### config.mk
export PLATFORM = asap7
export DESIGN_NAME = idelay_loader
export DESIGN_NICKNAME = d
export VERILOG_FILES = /design/src/rtl/idelay_pkg.sv /design/src/rtl/idelay_loader.sv
export SDC_FILE = /design/constraint.sdc
export NUM_CORES = 1
export LEC_CHECK = 0
export ABC_AREA = 1
export BUFFER_PORTS_ARGS = -buffer_cell BUFx2_ASAP7_75t_R
export CORE_AREA = 1 1 15.1 15.3
export CORNER = TC
export CTS_CLUSTER_SIZE = 16
export DETAILED_ROUTE_END_ITERATION = 10
export DIE_AREA = 0 0 16.1 16.3
export MAX_ROUTING_LAYER = M5
export PLACE_DENSITY = 0.71
export SLEW_MARGIN = 20
export SYNTH_ARGS = -nofsm -noshare
export SYNTH_HDL_FRONTEND = slang
export SYNTH_SLANG_ARGS = --single-unit
### constraint.sdc
# times in ps, capacitances in fF
create_clock -name clk -period 342 [get_ports clk]
set_clock_uncertainty 15 [all_clocks]
set_input_delay 17.1 -clock clk [delete_from_list [all_inputs] [get_ports clk]]
set_output_delay 17.1 -clock clk [all_outputs]
set_load 3 [all_outputs]
### src/rtl/idelay_pkg.sv
// Shared definitions for the IDELAYE2 load sequencer.
// Contents:
//   state_e  - sequencer FSM states
//   DLY_W    - tap value width of one delay lane
//   SETTLE_W - width of the settle down-counter
//   lane_lsb - bit offset of a lane inside a packed NUM_LANES*DLY_W bus
package idelay_pkg;

    localparam int DLY_W    = 5;
    localparam int SETTLE_W = 4;

    typedef enum logic [2:0] {
        IDLE = 3'd0,
        LOAD = 3'd1,
        PRE  = 3'd2,
        SET  = 3'd3,
        POST = 3'd4
    } state_e;

    // Lane i occupies bits [DLY_W*i + DLY_W-1 : DLY_W*i] of a packed bus.
    function automatic int lane_lsb(input int lane);
        return lane * DLY_W;
    endfunction

endpackage

### src/rtl/idelay_loader.sv
// Control-side sequencer for a bank of IDELAYE2 wrappers in VAR_LOAD_PIPE mode.
// Write commands stage a tap value into one lane's pipe register (dly_out plus
// a one-cycle ld_out strobe). An apply command waits SETTLE_CYCLES, fires one
// common set_out strobe so every staged lane switches in the same cycle, then
// waits SETTLE_CYCLES again before accepting the next command.
// Ports:
//   clk, rst          - clock, asynchronous active-low reset
//   cmd_valid/ready   - command handshake (ready only in IDLE)
//   cmd_apply         - 1 = apply, 0 = write of cmd_delay to cmd_lane
//   dly_out, ld_out   - per-lane delay bus and LDPIPEEN strobes
//   set_out           - common LD strobe
//   applied, pending  - taps in effect / lanes staged but not applied
//   busy, err         - not in IDLE / sticky out-of-range lane write
module idelay_loader
    import idelay_pkg::*;
#(
    parameter int NUM_LANES     = 8,
    parameter int LANE_BITS     = 3,
    parameter int INIT_DELAY    = 0,
    parameter int SETTLE_CYCLES = 2
) (
    input  logic                         clk,
    input  logic                         rst,
    input  logic                         cmd_valid,
    output logic                         cmd_ready,
    input  logic                         cmd_apply,
    input  logic [LANE_BITS-1:0]         cmd_lane,
    input  logic [DLY_W-1:0]             cmd_delay,
    output logic [NUM_LANES*DLY_W-1:0]   dly_out,
    output logic [NUM_LANES-1:0]         ld_out,
    output logic                         set_out,
    output logic [NUM_LANES*DLY_W-1:0]   applied,
    output logic [NUM_LANES-1:0]         pending,
    output logic                         busy,
    output logic                         err
);

    localparam logic [DLY_W-1:0]    INIT_TAP    = DLY_W'(INIT_DELAY);
    localparam logic [SETTLE_W-1:0] SETTLE_LOAD = SETTLE_W'(SETTLE_CYCLES - 1);

    state_e                state_r;
    logic [SETTLE_W-1:0]   cnt_r;
    logic                  lane_ok_s;
    logic [NUM_LANES-1:0]  lane_hot_s;

    assign cmd_ready = (state_r == IDLE);

    // Decode the write target: range check and one-hot strobe pattern.
    always_comb begin
        lane_ok_s  = ({{(32-LANE_BITS){1'b0}}, cmd_lane} < 32'(NUM_LANES));
        lane_hot_s = '0;
        for (int i = 0; i < NUM_LANES; i++) begin
            if (lane_ok_s && ({{(32-LANE_BITS){1'b0}}, cmd_lane} == 32'(i))) begin
                lane_hot_s[i] = 1'b1;
            end else begin
                lane_hot_s[i] = 1'b0;
            end
        end
    end

    // Sequencer FSM with all outputs registered.
    always_ff @(posedge clk or negedge rst) begin
        if (!rst) begin
            state_r <= IDLE;
            cnt_r   <= '0;
            dly_out <= {NUM_LANES{INIT_TAP}};
            applied <= {NUM_LANES{INIT_TAP}};
            ld_out  <= '0;
            set_out <= 1'b0;
            pending <= '0;
            busy    <= 1'b0;
            err     <= 1'b0;
        end else begin
            case (state_r)
                IDLE: begin
                    ld_out  <= '0;
                    set_out <= 1'b0;
                    if (cmd_valid) begin
                        if (cmd_apply) begin
                            // Apply with nothing staged is a no-op.
                            if (|pending) begin
                                state_r <= PRE;
                                cnt_r   <= SETTLE_LOAD;
                                busy    <= 1'b1;
                            end else begin
                                busy    <= 1'b0;
                            end
                        end else begin
                            // Bad lanes still pass through LOAD so write timing
                            // does not depend on the lane index.
                            state_r <= LOAD;
                            busy    <= 1'b1;
                            ld_out  <= lane_hot_s;
                            if (lane_ok_s) begin
                                dly_out[lane_lsb(int'(cmd_lane)) +: DLY_W] <= cmd_delay;
                            end else begin
                                err <= 1'b1;
                            end
                        end
                    end else begin
                        busy <= 1'b0;
                    end
                end
                LOAD: begin
                    // ld_out holds the strobed lane (or nothing for a bad lane).
                    pending <= pending | ld_out;
                    ld_out  <= '0;
                    state_r <= IDLE;
                    busy    <= 1'b0;
                end
                PRE: begin
                    if (cnt_r == '0) begin
                        state_r <= SET;
                        set_out <= 1'b1;
                        for (int i = 0; i < NUM_LANES; i++) begin
                            if (pending[i]) begin
                                applied[lane_lsb(i) +: DLY_W] <= dly_out[lane_lsb(i) +: DLY_W];
                            end
                        end
                        pending <= '0;
                    end else begin
                        cnt_r <= cnt_r - SETTLE_W'(1);
                    end
                end
                SET: begin
                    set_out <= 1'b0;
                    state_r <= POST;
                    cnt_r   <= SETTLE_LOAD;
                end
                POST: begin
                    if (cnt_r == '0) begin
                        state_r <= IDLE;
                        busy    <= 1'b0;
                    end else begin
                        cnt_r <= cnt_r - SETTLE_W'(1);
                    end
                end
                default: begin
                    state_r <= IDLE;
                    ld_out  <= '0;
                    set_out <= 1'b0;
                    busy    <= 1'b0;
                end
            endcase
        end
    end

endmodule

### After elaboration in Yosys (flattened, before gate mapping)

Index checks and enable logic that the tools add are counted.

* register bits: 105
* input bits: 12
* output and inout bits: 100
* word-level logic and storage cells: 98

* $add $sub $neg: 2
* multiply operators: 1
* eq/ne operators: 18
* shift operators: 2
* mux-type cells: 32
* bitwise logic cells: 4
* reduce and logical (&&, ||, !) cells: 24

Operators with widths (count)
* $bwmux 40: 1
* $shift 5x33->40 const A: 1
* $shiftx 5x33->40: 1
* $neg 6->33: 1
* $pmux 8 s2: 2
* $reduce_and 3->1: 9
* $mux 8: 3
* $mux 4: 4
* $eq 3x3->1 const B: 5
* $mux 3: 5
* $mux 1: 13
* $eq 3x2->1 const B: 4
* $pmux 3 s4: 1
* $pmux 4 s3: 1
* $ne 2x2->1 const B: 4
* $or 8x8->8: 1
* $reduce_or 8->1: 1
* $eq 3x1->1 const B: 2
* $logic_not 3->1: 2
* $mul 3x3->6 const B: 1
* $reduce_and 2->1: 3
* $reduce_or 2->1: 3
* $reduce_and 5->1: 1
* $logic_not 4->1: 1
* 10 further kinds: 13

### Logic depth before layout (Yosys ltp)

Gate-level depths: netlist of the first run.

* depth after elaboration: 5
* mapped depth: 8
* depth with buffers taken out: 7

### Worst setup path after synthesis of the first run

OpenSTA, ideal clock, no wires.

* path type: reg-to-reg
* from: register cnt_r[0]
* to: register applied[10]
* setup time: 19.6 ps
* data arrival time: 261.7 ps
* required time: 307.4 ps
* setup slack: 45.7 ps
* stages on the path, launching flop included: 8
* path buffers: 1
* clock period less this slack: 296.3 ps
* cells stage by stage: DFFASRHQNx1 > NAND2x1 > NOR2x1 > NAND2x2 > BUFx3 > NOR2x2 > NOR2x1 > AO21x1

* longest elaborated chain between the ends: 2

Ends and longest elaborated chain
* start: declaration: line idelay_loader.sv:42 `logic [SETTLE_W-1:0] cnt_r;`
* start signal: assignment: line idelay_loader.sv:122 `cnt_r <= cnt_r - SETTLE_W'(1);`
* start signal: assignment: line idelay_loader.sv:135 `cnt_r <= cnt_r - SETTLE_W'(1);`
* $logic_not 4->1: line idelay_loader.sv:112 `if (cnt_r == '0) begin`
* $reduce_and 3->1 (no line)
* end signal: assignment: line idelay_loader.sv:67 `applied <= {NUM_LANES{INIT_TAP}};`
* end signal: indexed assignment: line idelay_loader.sv:117 `applied[lane_lsb(i) +: DLY_W] <= dly_out[lane_lsb(i) +: DLY_W];`
* end: declaration: line idelay_loader.sv:32 `output logic [NUM_LANES*DLY_W-1:0] applied,`

No other way between the ends.
A chain may end at the register's enable or synchronous reset.

### Final worst setup path of the first run

* from: register state_r[2]
* to: register dly_out[15]

* longest elaborated chain between the ends: 2

Ends and longest elaborated chain
* start: declaration: line idelay_loader.sv:41 `state_e state_r;`
* start signal: assignment: line idelay_loader.sv:64 `state_r <= IDLE;`
* start signal: assignment: line idelay_loader.sv:82 `state_r <= PRE;`
* start signal: assignment: line idelay_loader.sv:91 `state_r <= LOAD;`
* $logic_not 3->1: line idelay_loader.sv:74 `case (state_r)`
* $reduce_and 3->1 (no line)
* end signal: assignment: line idelay_loader.sv:66 `dly_out <= {NUM_LANES{INIT_TAP}};`
* end signal: indexed assignment: line idelay_loader.sv:95 `dly_out[lane_lsb(int'(cmd_lane)) +: DLY_W] <= cmd_delay;`
* end: declaration: line idelay_loader.sv:29 `output logic [NUM_LANES*DLY_W-1:0] dly_out,`

No other way between the ends.

==> metrics.md, run 1 <==
| Metric | Value |
|---|---|
| Final hold violation count | `0` |
| PortBufs | `110` |
| Clock latency on the worst-skew pair | `67 ps` |
| Clock root cell | `BUFx4` |
| GR Overflow Total | `0` |
| Drt drc | `0` |
| Aggregate routed wire length | `between 1500 and 2000 um` |
| Area contributors post-synth | `DFFASRHQNx1 (51%), NOR2x1 (9.4%), AO21x1 (7.8%)` |
| CP top delay family | `simple AND/OR/NAND/NOR gates` |
| Crit-path max cell delay | `85 ps` |
| Hold Crit Class | `in2reg` |
| CP max FO | `8` |
| Asr flop ratio synth | `100%` |
| Final nets | `approximately 820` |
| Gate Count Post-Synth | `560` |
| Synth Area per Inst | `0.140 um^2` |
| Via density per instance | `5.87` |
| Worst EP required | `~380 ps` |
| N_diodes | `0` |
| Max cap viols | `0` |
| Yosys top cell area share | `50.8%` |
| First drt pass iteration count | `4` |
| Routability Congestion | `0.565` |
| Fmax | `3.17 GHz` |
| Ys flop type | `DFFASRHQNx1` |
| Most frequent cell after synthesis | `INVx1` |
| Fin crit share | `92.1%` |
| Vias | `5397` |
| DR WL M3 | `781 um` |
| Crit path arrival time | `350 ps` |
| Wire length on M2 | `approximately 630 um` |
| Area Overhead vs Synth | `25.6%` |
| Critical path type | `reg2reg` |
| # IOs | `112` |
| TritonCTS clock tree | `built` |
| Dpl hpwl | `between 1000 and 1500 um` |
| Flops & latches, synth | `105` |
| Vert. Die Dim | `16.3 um` |
| Post-Syn Area | `between 70 and 80 um^2` |
| Synth cell types | `26` |
| # H-tree levels | `3` |
| First-pass GRT wire length | `2580 um` |
| Largest net degree at the start of global routing | `51` |
| Critical Path Source Type | `flip-flop` |
| Fin crit period | `315 ps` |
| Total negative setup slack | `0 ps` |
| Placeable Area | `197 um^2` |
| Slew @ Worst Pin | `approximately 220 ps` |
| Max-slew headroom | `30.2%` |
| Synth area leader | `DFFASRHQNx1` |
| Final Util | `about half` |
| Num Clock Sinks | `105` |
| Worst-case clock buffer depth | `2` |
| ANT nets after route | `0` |
| Clk slew on worst S/H paths | `27 ps` |
| Die Width | `16.1 um` |
| Vias in the first global route | `4992` |
| RSZ-0062 raised after global routing | `no` |
| Overall Global Routing Usage | `10.1%` |
| Status | `finished clean` |
| Site Rows | `52` |
| CP Capture Type | `flip-flop` |
| Leakage | `0.0655 uW` |
| Yosys warnings | `1` |
| Max VDD drop | `4260 uV` |
| Starting density of the core | `between 30% and 40%` |
| Worst path slowest cell | `DFFASRHQNx1` |
| Share of cells above drive strength 1 | `24.9%` |
| Crit-path cells | `INVx2 > NOR3x2 > NAND3x2 > BUFx6f > NOR3x1 > NOR2x1 > BUFx2` |
| Slew Viols, Final | `0` |
| Final setup viols | `0` |
| DR WL M4 | `134 um` |
| Die ar. | `262 um^2` |
| Final-layout fill cell count | `1104` |
| CTS Buf Count | `9` |
| WP buf/inv | `3` |
| Wire per inst | `1.77 um` |
| Initial DRC Count | `55` |
| PwrDens | `17400 nW/um^2` |
| Most common library cells after synthesis | `INVx1 (126), DFFASRHQNx1 (105), NOR2x1 (84)` |
| Share of the yosys chip area belonging to registers | `~51%` |
state kept, by name, indices dropped and copies added (netlist names):
name,count
applied,40
busy,1
cnt_r,4
dly_out,40
ld_out,8
pending,8
set_out,1
state_r,3
final timing paths:
path	from	to	slack [ps]	cells after the start
min in group asynchronous	rst	cnt_r[1]$_DFFE_PN0P_	16	6
worst max-delay path	state_r[2]$_DFFE_PN0P_	dly_out[15]$_DFFE_PN0P_	27	7
worst min register to register	ld_out[0]$_DFFE_PN0N_	ld_out[0]$_DFFE_PN0N_	42	1
max in group asynchronous	rst	state_r[2]$_DFFE_PN0P_	224	5
worst max register to register	state_r[2]$_DFFE_PN0P_	dly_out[15]$_DFFE_PN0P_	27	7
worst min-delay path	cmd_apply	state_r[0]$_DFFE_PN0P_	7	5
metal layers:
metal / up-vias / global-route usage, % / part of all wire (%)
M3: 284 / 15.2 / 48
M7: - / - / 0
M4: 82 / 1.81 / 8.2
M5: 0 / 3.02 / 5.2
M1: 2112 / - / -
M2: 2919 / 18.0 / 39
M6: 0 / - / 0
timing repair:
item | in CTS | in global routing
endpoints found under the setup margin | 35 | 36
cloned | 0 | 0
pin swaps | 0 | 2
setup buffers | 0 | 7
hold endpoints to repair | 97 | 0
resized for setup | 0 | 7
hold buffers | 29 | 0
report_power, final:
part | switching (uW) | total, uW | internal, uW | leakage, uW
clock network | 113 | 209 | 95.6 | 0.00231
registers | 90.7 | 598 | 507 | 0.0166
logic | 563 | 910 | 347 | 0.0466
total | 767 | 1720 | 949 | 0.0655
logic make-up after synthesis:
logic type | count (synthesis) | synth area share [%]
other | 2 | 0.112
flip-flops | 105 | 50.8
buffers and inverters | 146 | 9.16
AO/OA/AOI/OAI | 127 | 16.6
AND/OR/NAND/NOR | 180 | 23.3
layout by cell type (no fill, tap or decap), types with 2 or more instances in the layout:
cell,Yosys,final
NAND2x2,2,2
AND2x2,16,16
NOR3x1,23,23
NAND3x2,2,2
DFFASRHQNx1,105,105
INVx1,126,126
TIEHIx1,1,105
AND3x1,2,2
OAI21x1,18,18
OR3x1,15,15
BUFx6f,2,6
OAI22x1,6,6
AOI21x1,26,26
NAND2x1,33,33
BUFx2,10,139
AO21x1,70,70
BUFx8,0,2
BUFx10,0,2
OA21x2,2,2
AO32x1,4,4
NOR2x2,2,9
BUFx4,0,9
BUFx3,5,9
INVx2,2,2
NOR2x1,84,77
worst min-delay path, delay by kind of cell:
| family | cells | cell delay (ps) |
|---|---|---|
| AOI/OAI and AO/OA | 1 | 18 |
| and+or+nand+nor | 1 | 11 |
| buffers and inverters | 3 | 59 |
through the flow:
| stage | total power [uW] | cell area [um^2] | instances | hold WS [ps] | setup WS (ps) |
|---|---|---|---|---|---|
| 2_1_floorplan | 1270 | 82.9 | 664 | -19.1 | 45.7 |
| 3_3_place_gp | 1500 | 93.3 | 868 | 32.8 | -3.50 |
| 3_5_place_dp | 1500 | 93.3 | 868 | 34.4 | -7.49 |
| 4_1_cts | 1710 | 97.2 | 912 | 4.47 | -7.81 |
| 5_1_grt | 1790 | 98.4 | 919 | 4.00 | 20.6 |
| 6_report | 1720 | 98.4 | 919 | 7.38 | 27.0 |
final cells by class:
class                           instances  area (um^2)  area share (%)
Multi-Input combinational cell        307         31.7            32.2
Clock inverter                          1       0.0729          0.0741
Tap cell                              104         3.03            3.08
Inverter                              129         5.72            5.81
Tie cell                              106         4.64            4.71
Clock buffer                           14         1.75            1.78
Sequential cell                       105         39.8            40.5
Timing Repair Buffer                  153         11.7            11.9
Note: power is estimated with default switching activity, not from simulation.
==> run 2, diff against run 1 <==
--- a/config.mk
+++ b/config.mk
@@ -7,13 +7,12 @@
 export LEC_CHECK = 0
 export ABC_AREA = 1
 export BUFFER_PORTS_ARGS = -buffer_cell BUFx2_ASAP7_75t_R
-export CORE_AREA = 1 1 15.1 15.3
+export CORE_AREA = 1 1 14.3 14.5
 export CORNER = TC
 export CTS_CLUSTER_SIZE = 16
 export DETAILED_ROUTE_END_ITERATION = 10
-export DIE_AREA = 0 0 16.1 16.3
-export MAX_ROUTING_LAYER = M5
-export PLACE_DENSITY = 0.71
+export DIE_AREA = 0 0 15.3 15.5
+export PLACE_DENSITY = 0.77
 export SLEW_MARGIN = 20
 export SYNTH_ARGS = -nofsm -noshare
 export SYNTH_HDL_FRONTEND = slang
==> constraint.sdc (replaced) <==
# times in ps, capacitances in fF
create_clock -name clk -period 342 [get_ports clk]
set_clock_uncertainty 15 [all_clocks]
set_input_delay 17.1 -clock clk [delete_from_list [all_inputs] [get_ports clk]]
set_output_delay 17.1 -clock clk [all_outputs]
set_load 10 [all_outputs]
==> run 2 against run 1 <==
Net effect:
- the run now ends with setup timing unresolved
- fmax decreased by 9.3%
- global-route usage decreased by 1.7 points
- combinational power increased by 40%
- power increased by 20%
- non-clock buffer count increased by 1
- count of clock-buffer cells in the layout decreased by 1
- final area decreased by 0.96%
- clock power decreased by 4%
- critical path depth decreased by 1
- via count increased by 1.7%
- sequential cell count unchanged
- critical endpoint is now applied[17]$_DFFE_PN0P_
- largest cell class unchanged
- largest power group unchanged
==> metrics.md, run 2 (same netlist as run 1, synthesis figures left out) <==
| Metric | Value |
|---|---|
| Status | `complete, but fails checks` |
| Failing checks | `setup timing` |
| Dpl hpwl | `1190 um` |
| Area Overhead vs Synth | `24.4%` |
| Slew Viols, Final | `0` |
| GR Overflow Total | `0` |
| Post-CTS Resized | `0` |
| Critical path type | `reg2reg` |
| Largest net degree at the start of global routing | `52` |
| Crit path arrival time | `382 ps` |
| CP Capture Type | `flip-flop` |
| Critical Path Source Type | `flip-flop` |
| Worst-case clock buffer depth | `2` |
| Wire per inst | `1.76 um` |
| Site Rows | `just under 50` |
| Fin crit share | `102%` |
| Clock latency on the worst-skew pair | `67 ps` |
| Final setup viols | `24` |
| Leakage | `0.0641 uW` |
| Max-slew headroom | `27.2%` |
| Hold Crit Class | `in2reg` |
| Initial DRC Count | `100` |
| Max VDD drop | `4170 uV` |
| Final-layout fill cell count | `956` |
| Vert. Die Dim | `15.5 um` |
| Vias in the first global route | `5042` |
| Clk slew on worst S/H paths | `33 ps` |
| Vias | `5487` |
| Fin crit period | `347 ps` |
| Overall Global Routing Usage | `roughly 8.4%` |
| DR WL M4 | `168 um` |
| First-pass GRT wire length | `2550 um` |
| Most frequent cells in the layout | `BUFx2 (143), INVx1 (126), DFFASRHQNx1 (105), TIEHIx1 (105), NOR2x1 (84)` |
| Final nets | `just over 800` |
| Cell area after layout | `97.4 um^2` |
| Max cap viols | `0` |
| Num Clock Sinks | `105` |
| Register Area | `about 40 um^2` |
| Die ar. | `237 um^2` |
| Final WS setup | `-5.30 ps` |
| Clock root cell | `BUFx4` |
| Top flop regs | `applied (40), dly_out (40)` |
| Slew @ Worst Pin | `233 ps` |
| Routability Congestion | `0.554` |
| Hold slack | `5.05 ps` |
| Placed Area | `between 90 and 100 um^2` |
| Placeable Area | `175 um^2` |
| Dpl ws | `-0.761 ps` |
| Drt drc | `0` |
| CP max FO | `17` |
| ANT nets after route | `0` |
| Wire length on M2 | `585 um` |
| First drt pass iteration count | `4` |
| Starting density of the core | `44.7%` |
| Most common cell after layout, fill and taps aside | `BUFx2` |
| Hold Path Cell Cnt | `5` |
| CTS Buf Count | `9` |
| N_diodes | `0` |
| Worst EP required | `between 300 and 400 ps` |
| Via density per instance | `6.01` |
| TritonCTS clock tree | `built` |
| FF-to-FF path depth | `6` |
| Die Width | `around 15 um` |
| Share of cells above drive strength 1 | `24.0%` |
| Fmax | `2.88 GHz` |
| Final hold violation count | `0` |
| # H-tree levels | `3` |
| DR WL M3 | `778 um` |
| Multi-input gate area | `31.2 um^2` |
| PortBufs | `between 100 and 150` |
| # IOs | `112` |
| Aggregate routed wire length | `1600 um` |
| PwrDens | `21100 nW/um^2` |
| RSZ-0062 raised after global routing | `yes` |
## run 2: cell types whose count changed in the layout (fill, tap and decap cells not counted)
cell | previous run | this run
INVx6 | 0 | 1
NOR2x1 | 77 | 84
BUFx3 | 9 | 10
BUFx6f | 6 | 2
BUFx2 | 139 | 143
NOR2x2 | 9 | 2
BUFx10 | 2 | 1
INVx3 | 1 | 0
## run 2: critical path, cell delays in order (launching register included)
cell	delay, ps
DFFASRHQNx1	85
NAND2x1	37
NOR2x1	31
NAND2x2	53
NOR2x1	64
NOR2x1	20
AO21x1	20
## run 2: what timing repair did
action	in CTS	in global routing
hold endpoints to repair	98	0
hold buffers	33	0
endpoints found under the setup margin	10	36
setup buffers	0	2
pin swaps	0	1
## run 2: final cells by class
class / count / area share, %
sequential: 105 / 40.8
inverter: 129 / 5.87
tap: 98 / 2.93
multi-input combinational: 307 / 32.1
tie: 106 / 4.76
clock buffer: 13 / 1.59
timing repair buffer: 154 / 11.8
clock inverter: 1 / 0.120
## run 2: final timing paths
check                                             from                       to  slack (ps)
worst min register to register   ld_out[3]$_DFFE_PN0N_    ld_out[3]$_DFFE_PN0N_          42
worst max-delay path            state_r[2]$_DFFE_PN0P_  applied[17]$_DFFE_PN0P_          -5
worst max register to register  state_r[2]$_DFFE_PN0P_  applied[17]$_DFFE_PN0P_          -5
max in group asynchronous                          rst  dly_out[21]$_DFFE_PN0P_         199
min in group asynchronous                          rst   dly_out[5]$_DFFE_PN0P_          13
worst min-delay path                       cmd_lane[1]   dly_out[8]$_DFFE_PN0P_           5
## run 2: power breakdown
| group | internal [uW] | switching [uW] |
|---|---|---|
| Combinational | 344 | 922 |
| Sequential | 507 | 87.1 |
| Clock | 84.5 | 116 |
## run 2: metrics by stage
step                      total power, uW  utilization [%]  std cells  TNS, ps
final                                2060             55.7        913    -45.9
after floorplan                      1640                -        664        0
after detailed placement             1860             53.2        864    -1.04
after global placement               1860             53.2        864        0
after global routing                 2130             55.7        913     -482
after CTS                            2070             55.6        911    -9.63
## run 2: layer usage
metal / global-route usage, % / up-vias / share of wire, %
M6: 0 / 0 / 0
M5: 2.89 / 2 / 4.5
M2: 19.4 / 2961 / 36
M7: 0 / - / 0
M4: 2.89 / 80 / 10
M3: 16.4 / 331 / 49
M1: - / 2113 / -
==> run 3, diff against run 2 <==
==> constraint.sdc (replaced) <==
# times in ps, capacitances in fF
create_clock -name clk -period 430 [get_ports clk]
set_clock_uncertainty 15 [all_clocks]
set_input_delay 21.5 -clock clk [delete_from_list [all_inputs] [get_ports clk]]
set_output_delay 21.5 -clock clk [all_outputs]
set_load 10 [all_outputs]
==> run 3 against run 2 <==
Net effect:
- the flow finishes with violations (hold timing)
- combinational power fell by 22%
- clock power is 16% lower
- count of clock-buffer cells in the layout decreased by 1
- utilization down 0.22 points
- largest cell class unchanged
- critical endpoint is now applied[5]$_DFFE_PN0P_
- critical path depth unchanged
- wire length shrank 2.9%
- die area is the same
- sequential power shrank 20%
- register-to-register slack better by 80 ps
- fmax shrank 2.3%
- first-iteration DRC count rose by 39%
- power shrank 20%
==> metrics.md, run 3 (same netlist as run 1, synthesis figures left out) <==
| Metric | Value |
|---|---|
| Placed Area | `92.7 um^2` |
| Initial DRC Count | `139` |
| Die Width | `15.3 um` |
| Die ar. | `237 um^2` |
| Max-slew headroom | `49.5%` |
| Sw Pwr | `899 uW` |
| Comb power frac | `approximately three fifths` |
| Sw Share | `54.8%` |
| Site Rows | `49` |
| First drt pass iteration count | `3` |
| Aggregate routed wire length | `~1600 um` |
| Slew @ Worst Pin | `162 ps` |
| Final setup viols | `0` |
| CP max FO | `17` |
| Clock root cell | `BUFx4` |
| Num Clock Sinks | `105` |
| RSZ-0062 raised after global routing | `no` |
| Top flop regs | `applied (40), dly_out (40)` |
| N_diodes | `0` |
| Vias | `5408` |
| Clock power share | `10.3%` |
| # IOs | `112` |
| Slew Viols, Final | `0` |
| Most common cell after layout, fill and taps aside | `BUFx2` |
| Clock latency on the worst-skew pair | `approximately 67 ps` |
| Routability Congestion | `between 0.5 and 0.6` |
| Dpl hpwl | `1150 um` |
| Worst-case clock buffer depth | `2` |
| Placeable Area | `175 um^2` |
| Overall Global Routing Usage | `approximately 8.4%` |
| Total negative setup slack | `0 ps` |
| GR Overflow Total | `0` |
| Final nets | `813` |
| Clk slew on worst S/H paths | `31 ps` |
| Cell area after layout | `97.0 um^2` |
| Critical path type | `reg2reg` |
| CP Capture Type | `flip-flop` |
| Seq pwr share | `29.0%` |
| Hold slack | `-4.23 ps` |
| Area Overhead vs Synth | `23.9%` |
| First-pass GRT wire length | `between 2000 and 3000 um` |
| Fin crit period | `355 ps` |
| Fin crit share | `82.6%` |
| Max VDD drop | `3680 uV` |
| Vias in the first global route | `4984` |
| Vert. Die Dim | `15.5 um` |
| Most common cell on crit path | `NOR2x1` |
| Via density per instance | `around 6` |
| PwrDens | `approximately 17000 nW/um^2` |
| Largest net degree at the start of global routing | `67` |
| PortBufs | `110` |
| CP top delay family | `simple AND/OR/NAND/NOR gates` |
| ANT nets after route | `0` |
| Status | `complete, but fails checks` |
| Wire per inst | `approximately 1.7 um` |
| Share of cells above drive strength 1 | `23.2%` |
| Critical Path Source Type | `flip-flop` |
| Final hold violation count | `1` |
| CTS Buf Count | `9` |
| Most frequent cells in the layout | `BUFx2 (138), INVx1 (126), DFFASRHQNx1 (105), TIEHIx1 (105), NOR2x1 (84)` |
| Max cap viols | `0` |
| Hold Crit Class | `in2async` |
| WP buf/inv | `0` |
| # H-tree levels | `3` |
| Crit-path cells | `NAND2x1 > NOR2x1 > NAND2x2 > NOR2x1 > NOR2x1 > AO21x1` |
| Worst path slowest cell | `DFFASRHQNx1` |
| Leakage | `0.0631 uW` |
| Worst EP required | `roughly 470 ps` |
| Starting density of the core | `44.7%` |
| Final-layout fill cell count | `970` |
| Int Pwr | `741 uW` |
| Crit-path max cell delay | `85 ps` |
| Failing checks | `hold timing` |
| Final Util | `55.4%` |
| Crit path arrival time | `391 ps` |
| Fmax | `around 2.8 GHz` |
| Drt drc | `0` |
| TritonCTS clock tree | `built` |
run 3: power groups by stage:
stage | clock network, uW | logic (uW) | registers, uW
4_1_cts | 172 | 1000 | 476
2_1_floorplan | 0 | 835 | 469
5_1_grt | 181 | 1030 | 483
6_report | 169 | 995 | 476
3_3_place_gp | 0 | 986 | 484
3_5_place_dp | 0 | 991 | 485
run 3: what timing repair did:
action / CTS / global route
hold endpoints to repair: 111 / 1
setup buffers: 0 / 0
hold buffers: 29 / 1
setup endpoints to repair: 0 / 0
run 3: through the flow:
| stage | power (uW) | std cells | worst slack [ps] |
|---|---|---|---|
| 2_1_floorplan | 1300 | 664 | 122 |
| 3_3_place_gp | 1470 | 858 | 86.8 |
| 3_5_place_dp | 1480 | 858 | 83.0 |
| 4_1_cts | 1650 | 903 | 77.8 |
| 5_1_grt | 1700 | 904 | 59.3 |
| 6_report | 1640 | 904 | 74.7 |
run 3: cell type report:
type / count / area, um^2 / share of cell area (%)
Tie cell: 106 / 4.64 / 4.78
Clock buffer: 12 / 1.50 / 1.55
Sequential cell: 105 / 39.8 / 41.0
Clock inverter: 4 / 0.583 / 0.601
Inverter: 129 / 5.72 / 5.89
Tap cell: 98 / 2.86 / 2.94
Multi-Input combinational cell: 307 / 31.2 / 32.2
Timing Repair Buffer: 143 / 10.7 / 11.0
run 3: worst paths after layout:
check / slack [ps] / start / cells after the start / end
min in group clk: 10 / cmd_apply / 5 / state_r[0]$_DFFE_PN0P_
worst min register to register: 42 / ld_out[3]$_DFFE_PN0N_ / 1 / ld_out[3]$_DFFE_PN0N_
worst min-delay path: -4 / rst / 5 / applied[15]$_DFFE_PN0P_
worst max-delay path: 75 / state_r[2]$_DFFE_PN0P_ / 6 / applied[5]$_DFFE_PN0P_
max in group asynchronous: 342 / rst / 5 / applied[21]$_DFFE_PN0P_
worst max register to register: 75 / state_r[2]$_DFFE_PN0P_ / 6 / applied[5]$_DFFE_PN0P_
run 3: per-layer routing:
layer,global-route usage (%),part of all wire (%),up-vias,wire (um)
M7,0,0,-,0
M1,-,-,2093,-
M4,2.72,10,82,160
M6,0,0,0,0
M2,19.1,37,2929,574
M5,2.99,4.7,0,73
M3,16.3,48,304,749
run 3: worst reg2reg max path, stage by stage (launching register included):
cell	delay, ps
DFFASRHQNx1	85
NAND2x1	37
NOR2x1	31
NAND2x2	58
NOR2x1	70
NOR2x1	22
AO21x1	21
